==> config.mk <==
export PLATFORM = asap7
export DESIGN_NAME = alu_ctrl
export DESIGN_NICKNAME = d
export VERILOG_FILES = /design/src/rtl/alu_ctrl_pkg.sv /design/src/rtl/alu_cond_eval.sv /design/src/rtl/alu_ctrl.sv
export SDC_FILE = /design/constraint.sdc
export NUM_CORES = 1
export LEC_CHECK = 0
export BUFFER_PORTS_ARGS = -buffer_cell BUFx2_ASAP7_75t_R
export CORE_ASPECT_RATIO = 1.5
export CORE_MARGIN = 0.5
export CORE_UTILIZATION = 45
export CORNER = WC
export DETAILED_ROUTE_END_ITERATION = 12
export GPL_TIMING_DRIVEN = 0
export PLACE_DENSITY = 0.85
export SETUP_SLACK_MARGIN = 20.0
export SLEW_MARGIN = 20
export SYNTH_ARGS = -nofsm -noshare
export SYNTH_HDL_FRONTEND = slang
export SYNTH_SLANG_ARGS = --single-unit
export TNS_END_PERCENT = 100
==> constraint.sdc <==
# times in ps, capacitances in fF
create_clock -name clk -period 440 [get_ports clk]
set_input_delay 44 -clock clk [delete_from_list [all_inputs] [get_ports clk]]
set_output_delay 44 -clock clk [all_outputs]
set_load 2 [all_outputs]
==> src/rtl/alu_ctrl_pkg.sv <==
// Shared constants and types for the ALU sequencing controller.
// Opcodes, condition codes, FSM states and flag bit positions.
package alu_ctrl_pkg;

    localparam logic [3:0] OP_AND = 4'h0;
    localparam logic [3:0] OP_EOR = 4'h1;
    localparam logic [3:0] OP_SUB = 4'h2;
    localparam logic [3:0] OP_RSB = 4'h3;
    localparam logic [3:0] OP_ADD = 4'h4;
    localparam logic [3:0] OP_ADC = 4'h5;
    localparam logic [3:0] OP_SBC = 4'h6;
    localparam logic [3:0] OP_RSC = 4'h7;
    localparam logic [3:0] OP_TST = 4'h8;
    localparam logic [3:0] OP_TEQ = 4'h9;
    localparam logic [3:0] OP_CMP = 4'hA;
    localparam logic [3:0] OP_CMN = 4'hB;
    localparam logic [3:0] OP_ORR = 4'hC;
    localparam logic [3:0] OP_MOV = 4'hD;
    localparam logic [3:0] OP_BIC = 4'hE;
    localparam logic [3:0] OP_MVN = 4'hF;

    localparam logic [3:0] CC_EQ = 4'h0;
    localparam logic [3:0] CC_NE = 4'h1;
    localparam logic [3:0] CC_CS = 4'h2;
    localparam logic [3:0] CC_CC = 4'h3;
    localparam logic [3:0] CC_MI = 4'h4;
    localparam logic [3:0] CC_PL = 4'h5;
    localparam logic [3:0] CC_VS = 4'h6;
    localparam logic [3:0] CC_VC = 4'h7;
    localparam logic [3:0] CC_HI = 4'h8;
    localparam logic [3:0] CC_LS = 4'h9;
    localparam logic [3:0] CC_GE = 4'hA;
    localparam logic [3:0] CC_LT = 4'hB;
    localparam logic [3:0] CC_GT = 4'hC;
    localparam logic [3:0] CC_LE = 4'hD;
    localparam logic [3:0] CC_AL = 4'hE;
    localparam logic [3:0] CC_NV = 4'hF;

    localparam int FLAG_N = 3;
    localparam int FLAG_Z = 2;
    localparam int FLAG_C = 1;
    localparam int FLAG_V = 0;

    typedef enum logic [1:0] {
        IDLE = 2'd0,
        EXEC = 2'd1,
        RESP = 2'd2
    } state_t;

    // TST/TEQ/CMP/CMN occupy 1000..1011
    function automatic logic is_compare(input logic [3:0] op);
        return op[3:2] == 2'b10;
    endfunction

endpackage

==> src/rtl/alu_cond_eval.sv <==
// Combinational condition-code check against NZCV flags.
// Encoding 4'hF never passes.
module alu_cond_eval
    import alu_ctrl_pkg::*;
(
    input  logic [3:0] cond,
    input  logic [3:0] nzcv,
    output logic       pass
);

    logic n;
    logic z;
    logic c;
    logic v;

    assign n = nzcv[FLAG_N];
    assign z = nzcv[FLAG_Z];
    assign c = nzcv[FLAG_C];
    assign v = nzcv[FLAG_V];

    // decode the condition against the flag bits
    always_comb begin
        pass = 1'b0;
        unique case (cond)
            CC_EQ: pass = z;
            CC_NE: pass = !z;
            CC_CS: pass = c;
            CC_CC: pass = !c;
            CC_MI: pass = n;
            CC_PL: pass = !n;
            CC_VS: pass = v;
            CC_VC: pass = !v;
            CC_HI: pass = c && !z;
            CC_LS: pass = !c || z;
            CC_GE: pass = n == v;
            CC_LT: pass = n != v;
            CC_GT: pass = !z && (n == v);
            CC_LE: pass = z || (n != v);
            CC_AL: pass = 1'b1;
            CC_NV: pass = 1'b0;
        endcase
    end

endmodule

==> src/rtl/alu_ctrl.sv <==
// Round-robin front end for the 32-bit ALU: arbitrates two
// requesters, gates on condition codes, owns the NZCV register.
module alu_ctrl
    import alu_ctrl_pkg::*;
#(
    parameter int         DATA_W    = 32,
    parameter logic [3:0] FLAGS_RST = 4'b0000
) (
    input  logic              clk,
    input  logic              rst_n,
    input  logic [1:0]        req_valid,
    output logic [1:0]        req_ready,
    input  logic [7:0]        req_op,
    input  logic [2*DATA_W-1:0] req_a,
    input  logic [2*DATA_W-1:0] req_b,
    input  logic [1:0]        req_s,
    input  logic [7:0]        req_cond,
    output logic [DATA_W-1:0] alu_a,
    output logic [DATA_W-1:0] alu_b,
    output logic [3:0]        alu_op,
    output logic              alu_nin,
    output logic              alu_zin,
    output logic              alu_cin,
    output logic              alu_vin,
    input  logic [DATA_W-1:0] alu_y,
    input  logic              alu_n,
    input  logic              alu_z,
    input  logic              alu_c,
    input  logic              alu_v,
    output logic              rsp_valid,
    input  logic              rsp_ready,
    output logic              rsp_id,
    output logic [DATA_W-1:0] rsp_y,
    output logic              rsp_exec,
    output logic              rsp_wb,
    output logic [3:0]        flags
);

    state_t state;
    state_t state_nx;

    logic       last_grant;
    logic [1:0] grant;
    logic       accept;
    logic       sel_id;
    logic [3:0] sel_cond;
    logic       sel_pass;
    logic       lat_id;
    logic       lat_s;
    logic       lat_pass;
    logic       upd_flags;

    assign alu_nin = flags[FLAG_N];
    assign alu_zin = flags[FLAG_Z];
    assign alu_cin = flags[FLAG_C];
    assign alu_vin = flags[FLAG_V];

    // round-robin: on contention favour the one not granted last
    always_comb begin
        grant    = 2'b00;
        grant[0] = req_valid[0] && (!req_valid[1] || last_grant);
        grant[1] = req_valid[1] && (!req_valid[0] || !last_grant);
    end

    assign accept   = |(req_valid & req_ready);
    assign sel_id   = req_ready[1];
    assign sel_cond = sel_id ? req_cond[7:4] : req_cond[3:0];

    alu_cond_eval u_cond (
        .cond (sel_cond),
        .nzcv (flags),
        .pass (sel_pass)
    );

    assign upd_flags = lat_pass && (is_compare(alu_op) || lat_s);

    // state register
    always_ff @(posedge clk or negedge rst_n) begin
        if (!rst_n) begin
            state <= IDLE;
        end else begin
            state <= state_nx;
        end
    end

    // next state and request-side ready
    always_comb begin
        state_nx  = state;
        req_ready = 2'b00;
        case (state)
            IDLE: begin
                req_ready = grant;
                if (accept) begin
                    state_nx = EXEC;
                end
            end
            EXEC: begin
                state_nx = RESP;
            end
            RESP: begin
                if (rsp_ready) begin
                    state_nx = IDLE;
                end
            end
            default: begin
                state_nx = IDLE;
            end
        endcase
    end

    // latch the granted request into the ALU operand registers
    always_ff @(posedge clk or negedge rst_n) begin
        if (!rst_n) begin
            alu_a      <= '0;
            alu_b      <= '0;
            alu_op     <= 4'h0;
            lat_id     <= 1'b0;
            lat_s      <= 1'b0;
            lat_pass   <= 1'b0;
            last_grant <= 1'b1;
        end else if (state == IDLE && accept) begin
            alu_a      <= sel_id ? req_a[2*DATA_W-1:DATA_W]
                                 : req_a[DATA_W-1:0];
            alu_b      <= sel_id ? req_b[2*DATA_W-1:DATA_W]
                                 : req_b[DATA_W-1:0];
            alu_op     <= sel_id ? req_op[7:4] : req_op[3:0];
            lat_s      <= req_s[sel_id];
            lat_pass   <= sel_pass;
            lat_id     <= sel_id;
            last_grant <= sel_id;
        end
    end

    // capture result and flags after EXEC, hold until handshake
    always_ff @(posedge clk or negedge rst_n) begin
        if (!rst_n) begin
            rsp_valid <= 1'b0;
            rsp_id    <= 1'b0;
            rsp_y     <= '0;
            rsp_exec  <= 1'b0;
            rsp_wb    <= 1'b0;
            flags     <= FLAGS_RST;
        end else if (state == EXEC) begin
            rsp_valid <= 1'b1;
            rsp_id    <= lat_id;
            rsp_y     <= lat_pass ? alu_y : '0;
            rsp_exec  <= lat_pass;
            rsp_wb    <= lat_pass && !is_compare(alu_op);
            if (upd_flags) begin
                flags <= {alu_n, alu_z, alu_c, alu_v};
            end
        end else if (state == RESP && rsp_ready) begin
            rsp_valid <= 1'b0;
        end
    end

endmodule

* After elaboration in Yosys (flattened, before gate mapping)
Cells that the tools add are included.
** Cells by class
- Bitwise logic cells :: 1
- Reductions and logical operators :: 27
- Multiplexer cells :: 14
- Equality and inequality tests :: 22
- Order comparisons :: 1
** Operator list (count)
- $mux W32 :: 3
- $eq A4 B4 Y1 const B :: 8
- $eq A4 B3 Y1 const B :: 4
- $pmux W1 S16 :: 1
- $eq A4 B2 Y1 const B :: 2
- $logic_and A1 B1 Y1 :: 8
- $logic_not A1 Y1 :: 8
- $mux W4 :: 2
- $mux W2 :: 3
- $pmux W2 S3 :: 1
- $logic_or A1 B1 Y1 :: 5
- $eq A2 B2 Y1 const B :: 2
- $eq A4 B1 Y1 const B :: 1
- $logic_not A4 Y1 :: 1
- $mux W1 :: 4
- $ne A2 B2 Y1 const B :: 2
- $reduce_and A2 Y1 :: 2
- $and A2 B2 Y2 :: 1
- $eq A2 B1 Y1 const B :: 1
- $logic_not A2 Y1 :: 1
- $lt A1 B2 Y1 const B :: 1
- $reduce_bool A2 Y1 :: 1
- $reduce_or A2 Y1 :: 1
- $eq A1 B1 Y1 :: 1
- $ne A1 B1 Y1 :: 1
** Word-level totals
- Word-level logic and storage cells :: 79
- Output and inout port bits :: 114
- Bits in registers :: 114
- Input port bits :: 187

* Logic depth before layout (Yosys ltp)
Gate-level depths: netlist (run 1).
- Word-level depth :: 8
- Mapped depth :: 10

* Modules after synthesis
From an unflattened synthesis (run 1), not the netlist that was laid out.
** Unflattened totals
- Cell total of the unflattened synthesis :: 700
- Area total of the unflattened synthesis :: 94.099 µm²
** Modules (own cells, without submodules)
- alu_ctrl :: instances 1, sequential area each 43.215 µm², area each 90.513 µm², cells each 665
- alu_cond_eval :: instances 1, sequential area each 0.000 µm², area each 3.587 µm², cells each 35

* Worst setup path after synthesis (run 1)
Ideal clock, no wire load.
- Kind :: reg-to-reg
- Start point :: register state[1]
- End point :: register lat_pass
- Path buffers :: 0
- Cell stages (with the launch flop) :: 10
- Period minus slack after synthesis :: 495.6 ps
- Setup slack :: -55.6 ps
- Arrival time :: 459.1 ps
- Path through :: DFFASRHQNx1 > AND3x4 > OAI21x1 > INVx4 > AO21x1 > AO21x1 > OA211x2 > OR4x1 > OA21x2 > AOI21x1
** Between the ends
- Cells in the longest elaborated chain, start to end :: 5
- Elaborated cells on any way between the ends :: 23
- Those cells by class :: 15 x eq/ne; 3 x mux; 1 x bitwise; 4 x reduce/logical
** RTL lines
- start, declared :: line alu_ctrl.sv:39 : state_t state;
- start signal, assigned :: line alu_ctrl.sv:82 : state <= state_nx;
- $logic_not A2 Y1 * :: line alu_ctrl.sv:90 : case (state)
- $mux W2 * :: line alu_ctrl.sv:90
- via req_ready[1] :: line alu_ctrl.sv:12 : output logic [1:0] req_ready,
- $mux W4 / $and A2 B2 Y2 (equally long branches) :: line alu_ctrl.sv:67, alu_ctrl.sv:65
- $eq A4 B4 Y1, or another cell as far along :: line alu_cond_eval.sv:24 : unique case (cond)
- $pmux W1 S16 / $logic_and A1 B1 Y1 (equally long branches) :: line alu_cond_eval.sv:24, alu_ctrl.sv:121
- end signal, assigned :: line alu_ctrl.sv:128 : lat_pass <= sel_pass;
- end, declared :: line alu_ctrl.sv:50 : logic lat_pass;
Mark *: on every way through the listed nets, which the timed path passes. The rest lies on a longest branch.
A chain may end at the register's enable or synchronous reset.

* Worst setup path after layout (run 1)
- Start point :: register state[1]
- End point :: register lat_pass
** Between the ends
- Cells in the longest elaborated chain, start to end :: 5
- Elaborated cells on any way between the ends :: 23
- Those cells by class :: 15 x eq/ne; 3 x mux; 1 x bitwise; 4 x reduce/logical
** RTL lines (line)
- $logic_not A2 Y1 * :: alu_ctrl.sv:90, alu_ctrl.sv:121
- $mux W2 :: alu_ctrl.sv:90
- $mux W4 / $and A2 B2 Y2 (equally long branches) :: alu_ctrl.sv:67, alu_ctrl.sv:65
- $eq A4 B4 Y1, or another cell as far along :: alu_cond_eval.sv:24
- $pmux W1 S16 / $logic_and A1 B1 Y1 (equally long branches) :: alu_cond_eval.sv:24, alu_ctrl.sv:121
Every way passes the cells marked *; elsewhere a longest branch is shown, timed or not.

==> impl_metrics.toml, run 1 <==
[status]
status = "finished with violations"
violations = "negative setup slack"

[sta]
finalHoldViolCount = 0
post-route-worst-setup-slack_ps = -55.6
timing.final.crit_share = 1.13
skew_ps = 7.68
fmax_ghz = 2.02
setup_viol = 74
slew_headroom = 0.666
rsz0062_at_grt = "true"
whs_ps = 4.77
worstMarginPinSlew_ps = 107
slew_viol_final = 0
fin_crit_ps = 496

[cts]
clk_pin_slew_ps = 21
root_buffer = "BUFx4"
clock_latency_ps = 124
clk_path_buf_depth = 2
cts_tree = "built"
cts_max_level = 4
clock_sinks = 114
cts_buffers = 17

[floorplanning]
design.core.area_sq_um = 199
ios = 301
die_x_microns = 12.5
die_height_microns = 18.3
rows = 64
die-area_sq_um = 230
start_util = 0.453

[route]
antenna_left = 0
routed-wl-m4_microns = 348
drtIter0Drc = 177
drt-vias-per-instance = 6.26
m2Wirelength_microns = 896
dr.pass1.iters = 4
routed-wl-m3_microns = 1760
routed_wirelength_microns = 3220
vias = 10200
drc = 0
wire_per_inst_microns = 1.98

[finish]
layout-drive-gt1-share = 0.615
finalNetCount = 1670
seq_area_sq_um = 43.2
fillerInstances = 731
final_cell_mix = "BUFx2 (620), INVx1 (163), DFFASRHQNx1 (114), TIEHIx1 (114), OA211x2 (78)"
n_antenna_cell = 0
layout_commonest_cell = "BUFx2"
syn2layout_area_growth_pct = 79.9
multi_input_area_sq_um = 35.0
fin_cells = 1624

[grt]
grt_max_degree = 45
grt_pass1_vias = 9660
grt_pass1_wl_microns = 4570
globalRoute.totalOverflow = 0
track_usage = 0.156

[placed_design]
portBuffers = 300
gp_congestion = 0.565
dp.cells = 1243
dp_slack_ps = -87.2
dp_hpwl_microns = 1780

[power_and_ir_drop]
leakage_nw = 1900
p_total_mw = 1.91
power.density_nw_per_um2 = 11800
vdd_drop_max_uv = 3640

[logic_synthesis]
synth_top_area_frac = 0.480
synth_top_area_cell = "DFFASRHQNx1"
yosysWarningCount = 1
synth_cell_types = 26
syn_inst = 700
postSynth.topFlopCell = "DFFASRHQNx1"
ys_seq_area_frac = 0.480
syn_area_per_cell_sq_um = 0.129
ys_ff_latch = 114
synth.area.top_cells = "DFFASRHQNx1 (48%), OA211x2 (10%), INVx1 (8.9%)"
synthArstFlopShare = 1.00
syn_area_sq_um = 90.0

[worst_setup_path]
startpoint = "state[1]"
worstPathArrival_ps = 586
worstPathRequired_ps = 530
cp_max_fo = 7
path_class = "flip-flop to flip-flop"
reg2reg_from = "state[1]"
critPathLaunchType = "flip-flop"
critPathCaptureType = "flip-flop"

[flow_run]
cap_violations = 0

[min_path]
hp-class = "input pin to asynchronous set/reset pin"
[metal layers]
layer	GRT usage	share of wire
M5	0.0714	0.065
M4	0.0436	0.11
M6	0	0
M2	0.290	0.28
M3	0.352	0.55
M7	0	0
[metrics by stage]
stage | util | setup TNS, ps | cell area, sq um
2_1_floorplan | - | -55.6 | 96.3
3_5_place_dp | 0.617 | -2551 | 123
5_1_grt | 0.815 | -3307 | 162
3_3_place_gp | 0.614 | -2373 | 122
4_1_cts | 0.771 | -1325 | 153
6_report | 0.815 | -3088 | 162
[layout make-up]
cell class	instances	share of cell area
clock buffers	26	0.0294
clock inverters	6	0.00297
flip-flops and latches	114	0.267
plain buffers	47	0.0473
well taps	128	0.0231
inverters	185	0.0524
tie cells	114	0.0308
multi-input cells	352	0.216
repair buffers	652	0.331
[what timing repair did]
item / 4_1_cts / 5_1_grt
hold buffers: 262 / 29
resized for setup: 73 / 102
hold endpoints to repair: 178 / 28
pin swaps: 6 / 15
gates cloned: 9 / 13
setup endpoints to repair: 74 / 74
setup buffers: 21 / 18
[cells in the mapped netlist, types with 2 or more instances]
cell,number
OR3x1,5
BUFx6f,2
OR2x2,3
OA211x2,78
AND4x1,3
AND2x2,9
BUFx2,44
OAI21x1,4
DFFASRHQNx1,114
AOI21x1,8
INVx1,183
NOR2x1,5
AND3x1,34
NAND2x1,78
AO21x1,45
OA21x2,73
BUFx3,3
[worst paths after layout]
| kind | endpoint | slack (ps) | cells after the start |
|---|---|---|---|
| max in group asynchronous | alu_b[8] | 300 | 7 |
| min in group clk | alu_b[13] | 6 | 5 |
| setup reg to reg | lat_pass | -56 | 9 |
| hold reg to reg | rsp_valid | 87 | 1 |
| hold / removal | alu_b[27] | 5 | 5 |
| setup / recovery | lat_pass | -56 | 9 |
[where the power goes]
part / total (mW) / internal [mW] / leakage (nW) / switching, mW
Sequential: 0.485 / 0.417 / 274 / 0.0681
Clock: 0.280 / 0.177 / 103 / 0.103
Combinational: 1.15 / 0.642 / 1520 / 0.503
[critical path, cell delays in order (launching register included)]
cell	delay, ps
DFFASRHQNx1	104
AND3x4	57
BUFx6f	28
OAI21x1	31
BUFx6f	45
OR3x1	46
AND2x2	32
OR3x1	43
OA211x2	55
AOI21x1	18
[flip-flops by register name (all words and copies together), names as in the netlist, 2 cells and up]
register / count
alu_a: 32
alu_b: 32
rsp_y: 32
alu_op: 4
flags: 4
state: 2
[cell families (layout without fill, tap and decap cells)]
family	Yosys count	in the layout	synth area share
other	1	114	0.000486
AOI/OAI and AO/OA	210	211	0.246
DFF	114	114	0.480
and+or+nand+nor	140	140	0.138
xor gates and xnor gates	1	1	0.00178
buffers and inverters	234	916	0.133
Power figures use the tool's default switching activity.
==> inputs of run 2 (changes only) <==
--- a/config.mk
+++ b/config.mk
@@ -8,11 +8,11 @@
 export BUFFER_PORTS_ARGS = -buffer_cell BUFx2_ASAP7_75t_R
 export CORE_ASPECT_RATIO = 1.5
 export CORE_MARGIN = 0.5
-export CORE_UTILIZATION = 45
+export CORE_UTILIZATION = 50
 export CORNER = WC
 export DETAILED_ROUTE_END_ITERATION = 12
 export GPL_TIMING_DRIVEN = 0
-export PLACE_DENSITY = 0.85
+export PLACE_DENSITY = 0.89
 export SETUP_SLACK_MARGIN = 20.0
 export SLEW_MARGIN = 20
 export SYNTH_ARGS = -nofsm -noshare
==> constraint.sdc (replaced) <==
# times in ps, capacitances in fF
create_clock -name clk -period 521 [get_ports clk]
set_input_delay 52.1 -clock clk [delete_from_list [all_inputs] [get_ports clk]]
set_output_delay 52.1 -clock clk [all_outputs]
set_load 2 [all_outputs]
==> run 2 against run 1 <==
- the flow now finishes without violations
- routed wire length fell by 16%
- non-clock buffer count fell by 147
- sequential cell count did not move
- worst setup slack improved by 75 ps
- global-route usage barely moved
- core utilization fell by 1.5 points
- count of clock-buffer cells in the layout fell by 6
- clock skew fell by 0.66 ps
- largest power group unchanged
- fmax fell by 1.1%
- sequential share of layout area rose by 3.9 points
==> impl_metrics.toml, run 2 (same netlist as run 1, synthesis figures left out) <==
[status]
status = "finished, final reports clean"

[worst_setup_path]
critPathLaunchType = "flip-flop"
critPathCaptureType = "flip-flop"
cp_max_fo = 5
path_class = "flip-flop to flip-flop"
worstPathRequired_ps = 608
worstPathArrival_ps = 588
startpoint = "state[1]"
reg2reg_from = "state[1]"

[min_path]
hp-class = "input pin to flip-flop"
worstHoldStart = "alu_y[17]"

[route]
drc = 0
routed_wirelength_microns = 2700
vias = 9120
antenna_left = 0
drt-vias-per-instance = 6.21
drtIter0Drc = 161
wire_per_inst_microns = 1.84
dr.pass1.iters = 4

[power_and_ir_drop]
p_total_mw = 1.41
power.density_nw_per_um2 = 10000
vdd_drop_max_uv = 6970
leakage_nw = 1420

[grt]
grt_pass1_wl_microns = 4100
grt_pass1_vias = 8952
grt_max_degree = 48
track_usage = 0.156
globalRoute.totalOverflow = 0

[finish]
seq_area_sq_um = 43.2
reg_top3 = "alu_a: 32 flops, alu_b: 32 flops, rsp_y: 32 flops"
final_area_sq_um = 141
final_cell_mix = "BUFx2 (530), INVx1 (183), DFFASRHQNx1 (114), TIEHIx1 (114)"
finalNetCount = 1522
fin_cells = 1468
multi_input_area_sq_um = 34.8
fillerInstances = 706
layout_commonest_cell = "BUFx2"
n_antenna_cell = 0
syn2layout_area_growth_pct = 57.0
layout-drive-gt1-share = 0.558

[floorplanning]
ios = 301
design.core.area_sq_um = 177
die_x_microns = 12.0
die_height_microns = 17.4
rows = 60
die-area_sq_um = 208
start_util = 0.509

[placed_design]
placed_area_sq_um = 121
dp_hpwl_microns = 1760
portBuffers = 300
gp_congestion = 0.575
dp.cells = 1235

[sta]
skew_ps = 7.03
slew_viol_final = 0
finalHoldViolCount = 0
fin_crit_ps = 501
worstMarginPinSlew_ps = 133
setup_viol = 0
rsz0062_at_grt = "true"
timing.final.crit_share = 0.962
slew_headroom = 0.583
fmax_ghz = 2.00

[cts]
cts_tree = "built"
clk_path_buf_depth = 2
clk_pin_slew_ps = 21
cts_max_level = 4
clock_sinks = 114
cts_buffers = 17
clock_latency_ps = 121
root_buffer = "BUFx4"

[flow_run]
cap_violations = 0
## run 2: changes by cell type in the layout (fill, tap and decap cells not counted), moves of 4 or more
cell	change
BUFx10	-4
BUFx12f	-37
BUFx2	-90
BUFx3	+5
BUFx6f	-23
INVx1	+20
INVx2	-20
## run 2: path summary, 6_finish.rpt
path	to	slack (ps)	depth (start not counted)
worst min register to register	rsp_valid	87	1
min in group asynchronous	alu_b[26]	17	5
worst min-delay path	rsp_y[17]	6	4
worst max register to register	lat_pass	20	8
max in group asynchronous	alu_a[12]	364	7
worst max-delay path	lat_pass	20	8
## run 2: what timing repair did
action                                  CTS  global route
setup buffers                             5             6
gates resized for setup                  10             8
endpoints found under the setup margin   70            70
pin swaps                                 1             6
hold buffers                            184             5
endpoints found under the hold margin   163             5
## run 2: layout make-up
| class | instances | share of cell area |
|---|---|---|
| Sequential cell | 114 | 0.306 |
| Tap cell | 120 | 0.0248 |
| Tie cell | 114 | 0.0353 |
| Clock inverter | 12 | 0.00722 |
| Multi-Input combinational cell | 351 | 0.246 |
| Clock buffer | 20 | 0.0261 |
| Buffer | 48 | 0.0288 |
| Timing Repair Buffer | 504 | 0.268 |
| Inverter | 185 | 0.0580 |
## run 2: metrics by stage
step | util | TNS (ps) | hold WS (ps) | setup slack, ps
after CTS | 0.792 | 0 | 1.41 | 20.8
after floorplan | - | 0 | 9.26 | 25.4
after detailed placement | 0.686 | -16.3 | 64.1 | -3.11
after global placement | 0.681 | -6.01 | 84.1 | -1.52
after global routing | 0.800 | 0 | 0.390 | 13.1
final | 0.800 | 0 | 5.97 | 19.8
## run 2: power by group
group          switching [mW]  internal (mW)
logic                   0.374          0.417
registers              0.0552          0.352
clock network          0.0912          0.122
## run 2: critical path, stage by stage, from the launching register on
cell and delay [ps]:
DFFASRHQNx1 104, AND3x4 60, OA211x2 62, AO21x1 42, AND2x2 38, OA211x2 54
OR4x1 58, OA21x2 30, AOI21x1 18
## run 2: per-layer routing
layer / part of all wire / global-route usage / wire length (microns)
M2: 0.28 / 0.300 / 750
M3: 0.53 / 0.344 / 1430
M4: 0.11 / 0.0408 / 309
M5: 0.077 / 0.0775 / 209
M6: 0 / 0 / 0
M7: 0 / 0 / 0
==> inputs of run 3 (changes only) <==
--- a/config.mk
+++ b/config.mk
@@ -12,10 +12,12 @@
 export CORNER = WC
 export DETAILED_ROUTE_END_ITERATION = 12
 export GPL_TIMING_DRIVEN = 0
-export PLACE_DENSITY = 0.89
+export PLACE_DENSITY = 0.88
 export SETUP_SLACK_MARGIN = 20.0
 export SLEW_MARGIN = 20
 export SYNTH_ARGS = -nofsm -noshare
 export SYNTH_HDL_FRONTEND = slang
+export SYNTH_HIERARCHICAL = 1
+export SYNTH_MINIMUM_KEEP_SIZE = 0
 export SYNTH_SLANG_ARGS = --single-unit
 export TNS_END_PERCENT = 100
==> run 3 against run 2 <==
- the flow now finishes with violations (negative setup slack)
- register-to-register slack lost 110 ps
- final cell count shrank 9.7%
- hold slack gained 0.61 ps
- sequential cell count is the same
- combinational power grew 7.1%
- clock power grew 4%
- synthesized area grew 4.6%
==> impl_metrics.toml, run 3 <==
[worst_setup_path]
reg2reg_slack_ps = -88
r2r_cells = 15
worstPathArrival_ps = 717
critPathCaptureType = "flip-flop"
critPathLaunchType = "flip-flop"
path_class = "flip-flop to flip-flop"
cp_max_fo = 6
worstPathRequired_ps = 629

[logic_synthesis]
syn_inst = 700
postSynth.topFlopCell = "DFFASRHQNx1"
synth.area.top_cells = "DFFASRHQNx1 (46%), OR3x1 (13%), OA211x2 (8.8%)"
synth_cell_types = 30
synth_top_area_cell = "DFFASRHQNx1"
ys_ff_latch = 114
netlist_top_cells_count = "OR3x1 (142), INVx1 (120), DFFASRHQNx1 (114)"
synthArstFlopShare = 1.00
synth-simple-area-share = 0.196
synth_top_area_frac = 0.459
syn_area_per_cell_sq_um = 0.134
syn_area_sq_um = 94.1
synth_comb_area_leader = "simple AND/OR/NAND/NOR gates"
yosysWarningCount = 33
ys_seq_area_frac = 0.459
synth.most_common_cell = "OR3x1"
synth_compound_area_frac = 0.151
yosys.area_share.xor_xnor = 0.00170
yosys.area_share.adder = 0

[sta]
setup_viol = 1
post-route-worst-setup-slack_ps = -87.8
fmax_ghz = 1.64
skew_ps = 7.24
finalHoldViolCount = 0
timing.final.crit_share = 1.17
whs_ps = 6.58
slew_headroom = 0.649
fin_crit_ps = 609
worstMarginPinSlew_ps = 112
rsz0062_at_grt = "true"
slew_viol_final = 0

[route]
drc = 0
dr.pass1.iters = 4
routed_wirelength_microns = 2470
vias = 8382
drtIter0Drc = 128
wire_per_inst_microns = 1.87
drt-vias-per-instance = 6.33
antenna_left = 0

[flow_run]
cap_violations = 0

[finish]
final_cell_mix = "BUFx2 (409), OR3x1 (142), INVx1 (119), DFFASRHQNx1 (114), TIEHIx1 (114)"
layout-drive-gt1-share = 0.510
n_antenna_cell = 0
finalNetCount = 1377
syn2layout_area_growth_pct = 43.1
reg_top3 = "alu_a: 32 flops, alu_b: 32 flops, rsp_y: 32 flops"
layout_commonest_cell = "BUFx2"
utilization = 0.723

[grt]
grt_pass1_vias = 7986
grt_pass1_wl_microns = 3840
gr-usage-m3 = 0.296
grt_max_degree = 42
grt_util_m4 = 0.0491
globalRoute.totalOverflow = 0
gr-max-usage-layer = "M3"
track_usage = 0.139
use_m2 = 0.281

[floorplanning]
start_util = 0.505
design.core.area_sq_um = 186
die-area_sq_um = 217
rows = 62
ios = 301
die_x_microns = 12.2
die_height_microns = 17.8

[power_and_ir_drop]
vdd_drop_max_uv = 6790
power.density_nw_per_um2 = 10800
p_total_mw = 1.46
leakage_nw = 1390

[cts]
cts_buffers = 17
root_buffer = "BUFx4"
clk_path_buf_depth = 2
cts_max_level = 4
clock_sinks = 114
cts_tree = "built"
clock_latency_ps = 121
clk_pin_slew_ps = 21

[min_path]
hold-path-cell-count = 4
hp-class = "input pin to flip-flop"

[placed_design]
portBuffers = 300
gp_congestion = 0.552
dp_hpwl_microns = 1830

[status]
status = "finished with violations"
violations = "negative setup slack"
==> run 3: cell count changes after synthesis, sizes merged, moves of 4 or more <==
cell / change
OA21: -64
NAND2: -72
AO21: -5
INV: -63
OR3: +137
AOI21: -8
BUF: +76
AND3: +4
OA211: -7
==> run 3: where the power goes <==
group	switching, mW	total [mW]	internal, mW	leakage [nW]
registers	0.0306	0.385	0.354	282
logic	0.395	0.849	0.453	1010
clock network	0.0847	0.222	0.137	96.7
==> run 3: metrics by stage <==
step / cell area, sq um / instances / worst slack [ps] / TNS [ps]
final: 135 / 1325 / -87.8 / -87.8
after global routing: 135 / 1325 / -102 / -102
after global placement: 125 / 1237 / -142 / -142
after detailed placement: 125 / 1239 / -150 / -150
after CTS: 134 / 1321 / -88.2 / -88.2
after floorplan: 99.2 / 813 / -100 / -100
==> run 3: routing by layer <==
| metal | vias to the layer above | routed length [microns] |
|---|---|---|
| M4 | 211 | 288 |
| M5 | 6 | 148 |
| M6 | 0 | 1 |
| M3 | 734 | 1280 |
| M1 | 3131 | - |
| M2 | 4300 | 759 |
| M7 | - | 0 |
==> run 3: area by class of cell <==
class / instances / area, sq um
flip-flops and latches: 114 / 43.2
inverters: 122 / 5.38
fillers: 912 / 51.5
clock buffers: 23 / 4.30
clock inverters: 7 / 0.583
repair buffers: 359 / 26.9
well taps: 124 / 3.62
plain buffers: 124 / 12.8
multi-input cells: 338 / 32.9
tie cells: 114 / 4.99
==> run 3: critical path, cell delays in order, from the launching register on <==
cell and delay, ps:
DFFASRHQNx1 94, AND3x1 38, OAI21x1 20, INVx2 22
BUFx6f 30, BUFx12f 26, AND2x4 26, AO21x1 35
BUFx6f 31, BUFx6f 27, OA211x2 48, OA221x2 56
AO211x2 39, OA31x2 37, AND2x2 32, AO21x1 33
==> run 3: worst paths after layout <==
kind / start / to
max: state[1] / lat_pass
max reg2reg: state[1] / lat_pass
max in group asynchronous: rst_n / alu_b[4]
min reg2reg: lat_id / lat_id
min in group asynchronous: rst_n / flags[1]
min: alu_y[2] / rsp_y[2]
==> run 3: cell families after synthesis <==
logic type / Yosys count
buffers and inverters: 247
xor gates and xnor gates: 1
and+or+nand+nor: 207
other: 1
DFF: 114
AOI/OAI and AO/OA: 130
==> run 3: repair_timing <==
action,CTS,global route
hold endpoints to repair,77,4
endpoints found under the setup margin,2,1
setup buffers,12,0
cloned,0,0
hold buffers,41,4
pin swaps,7,3
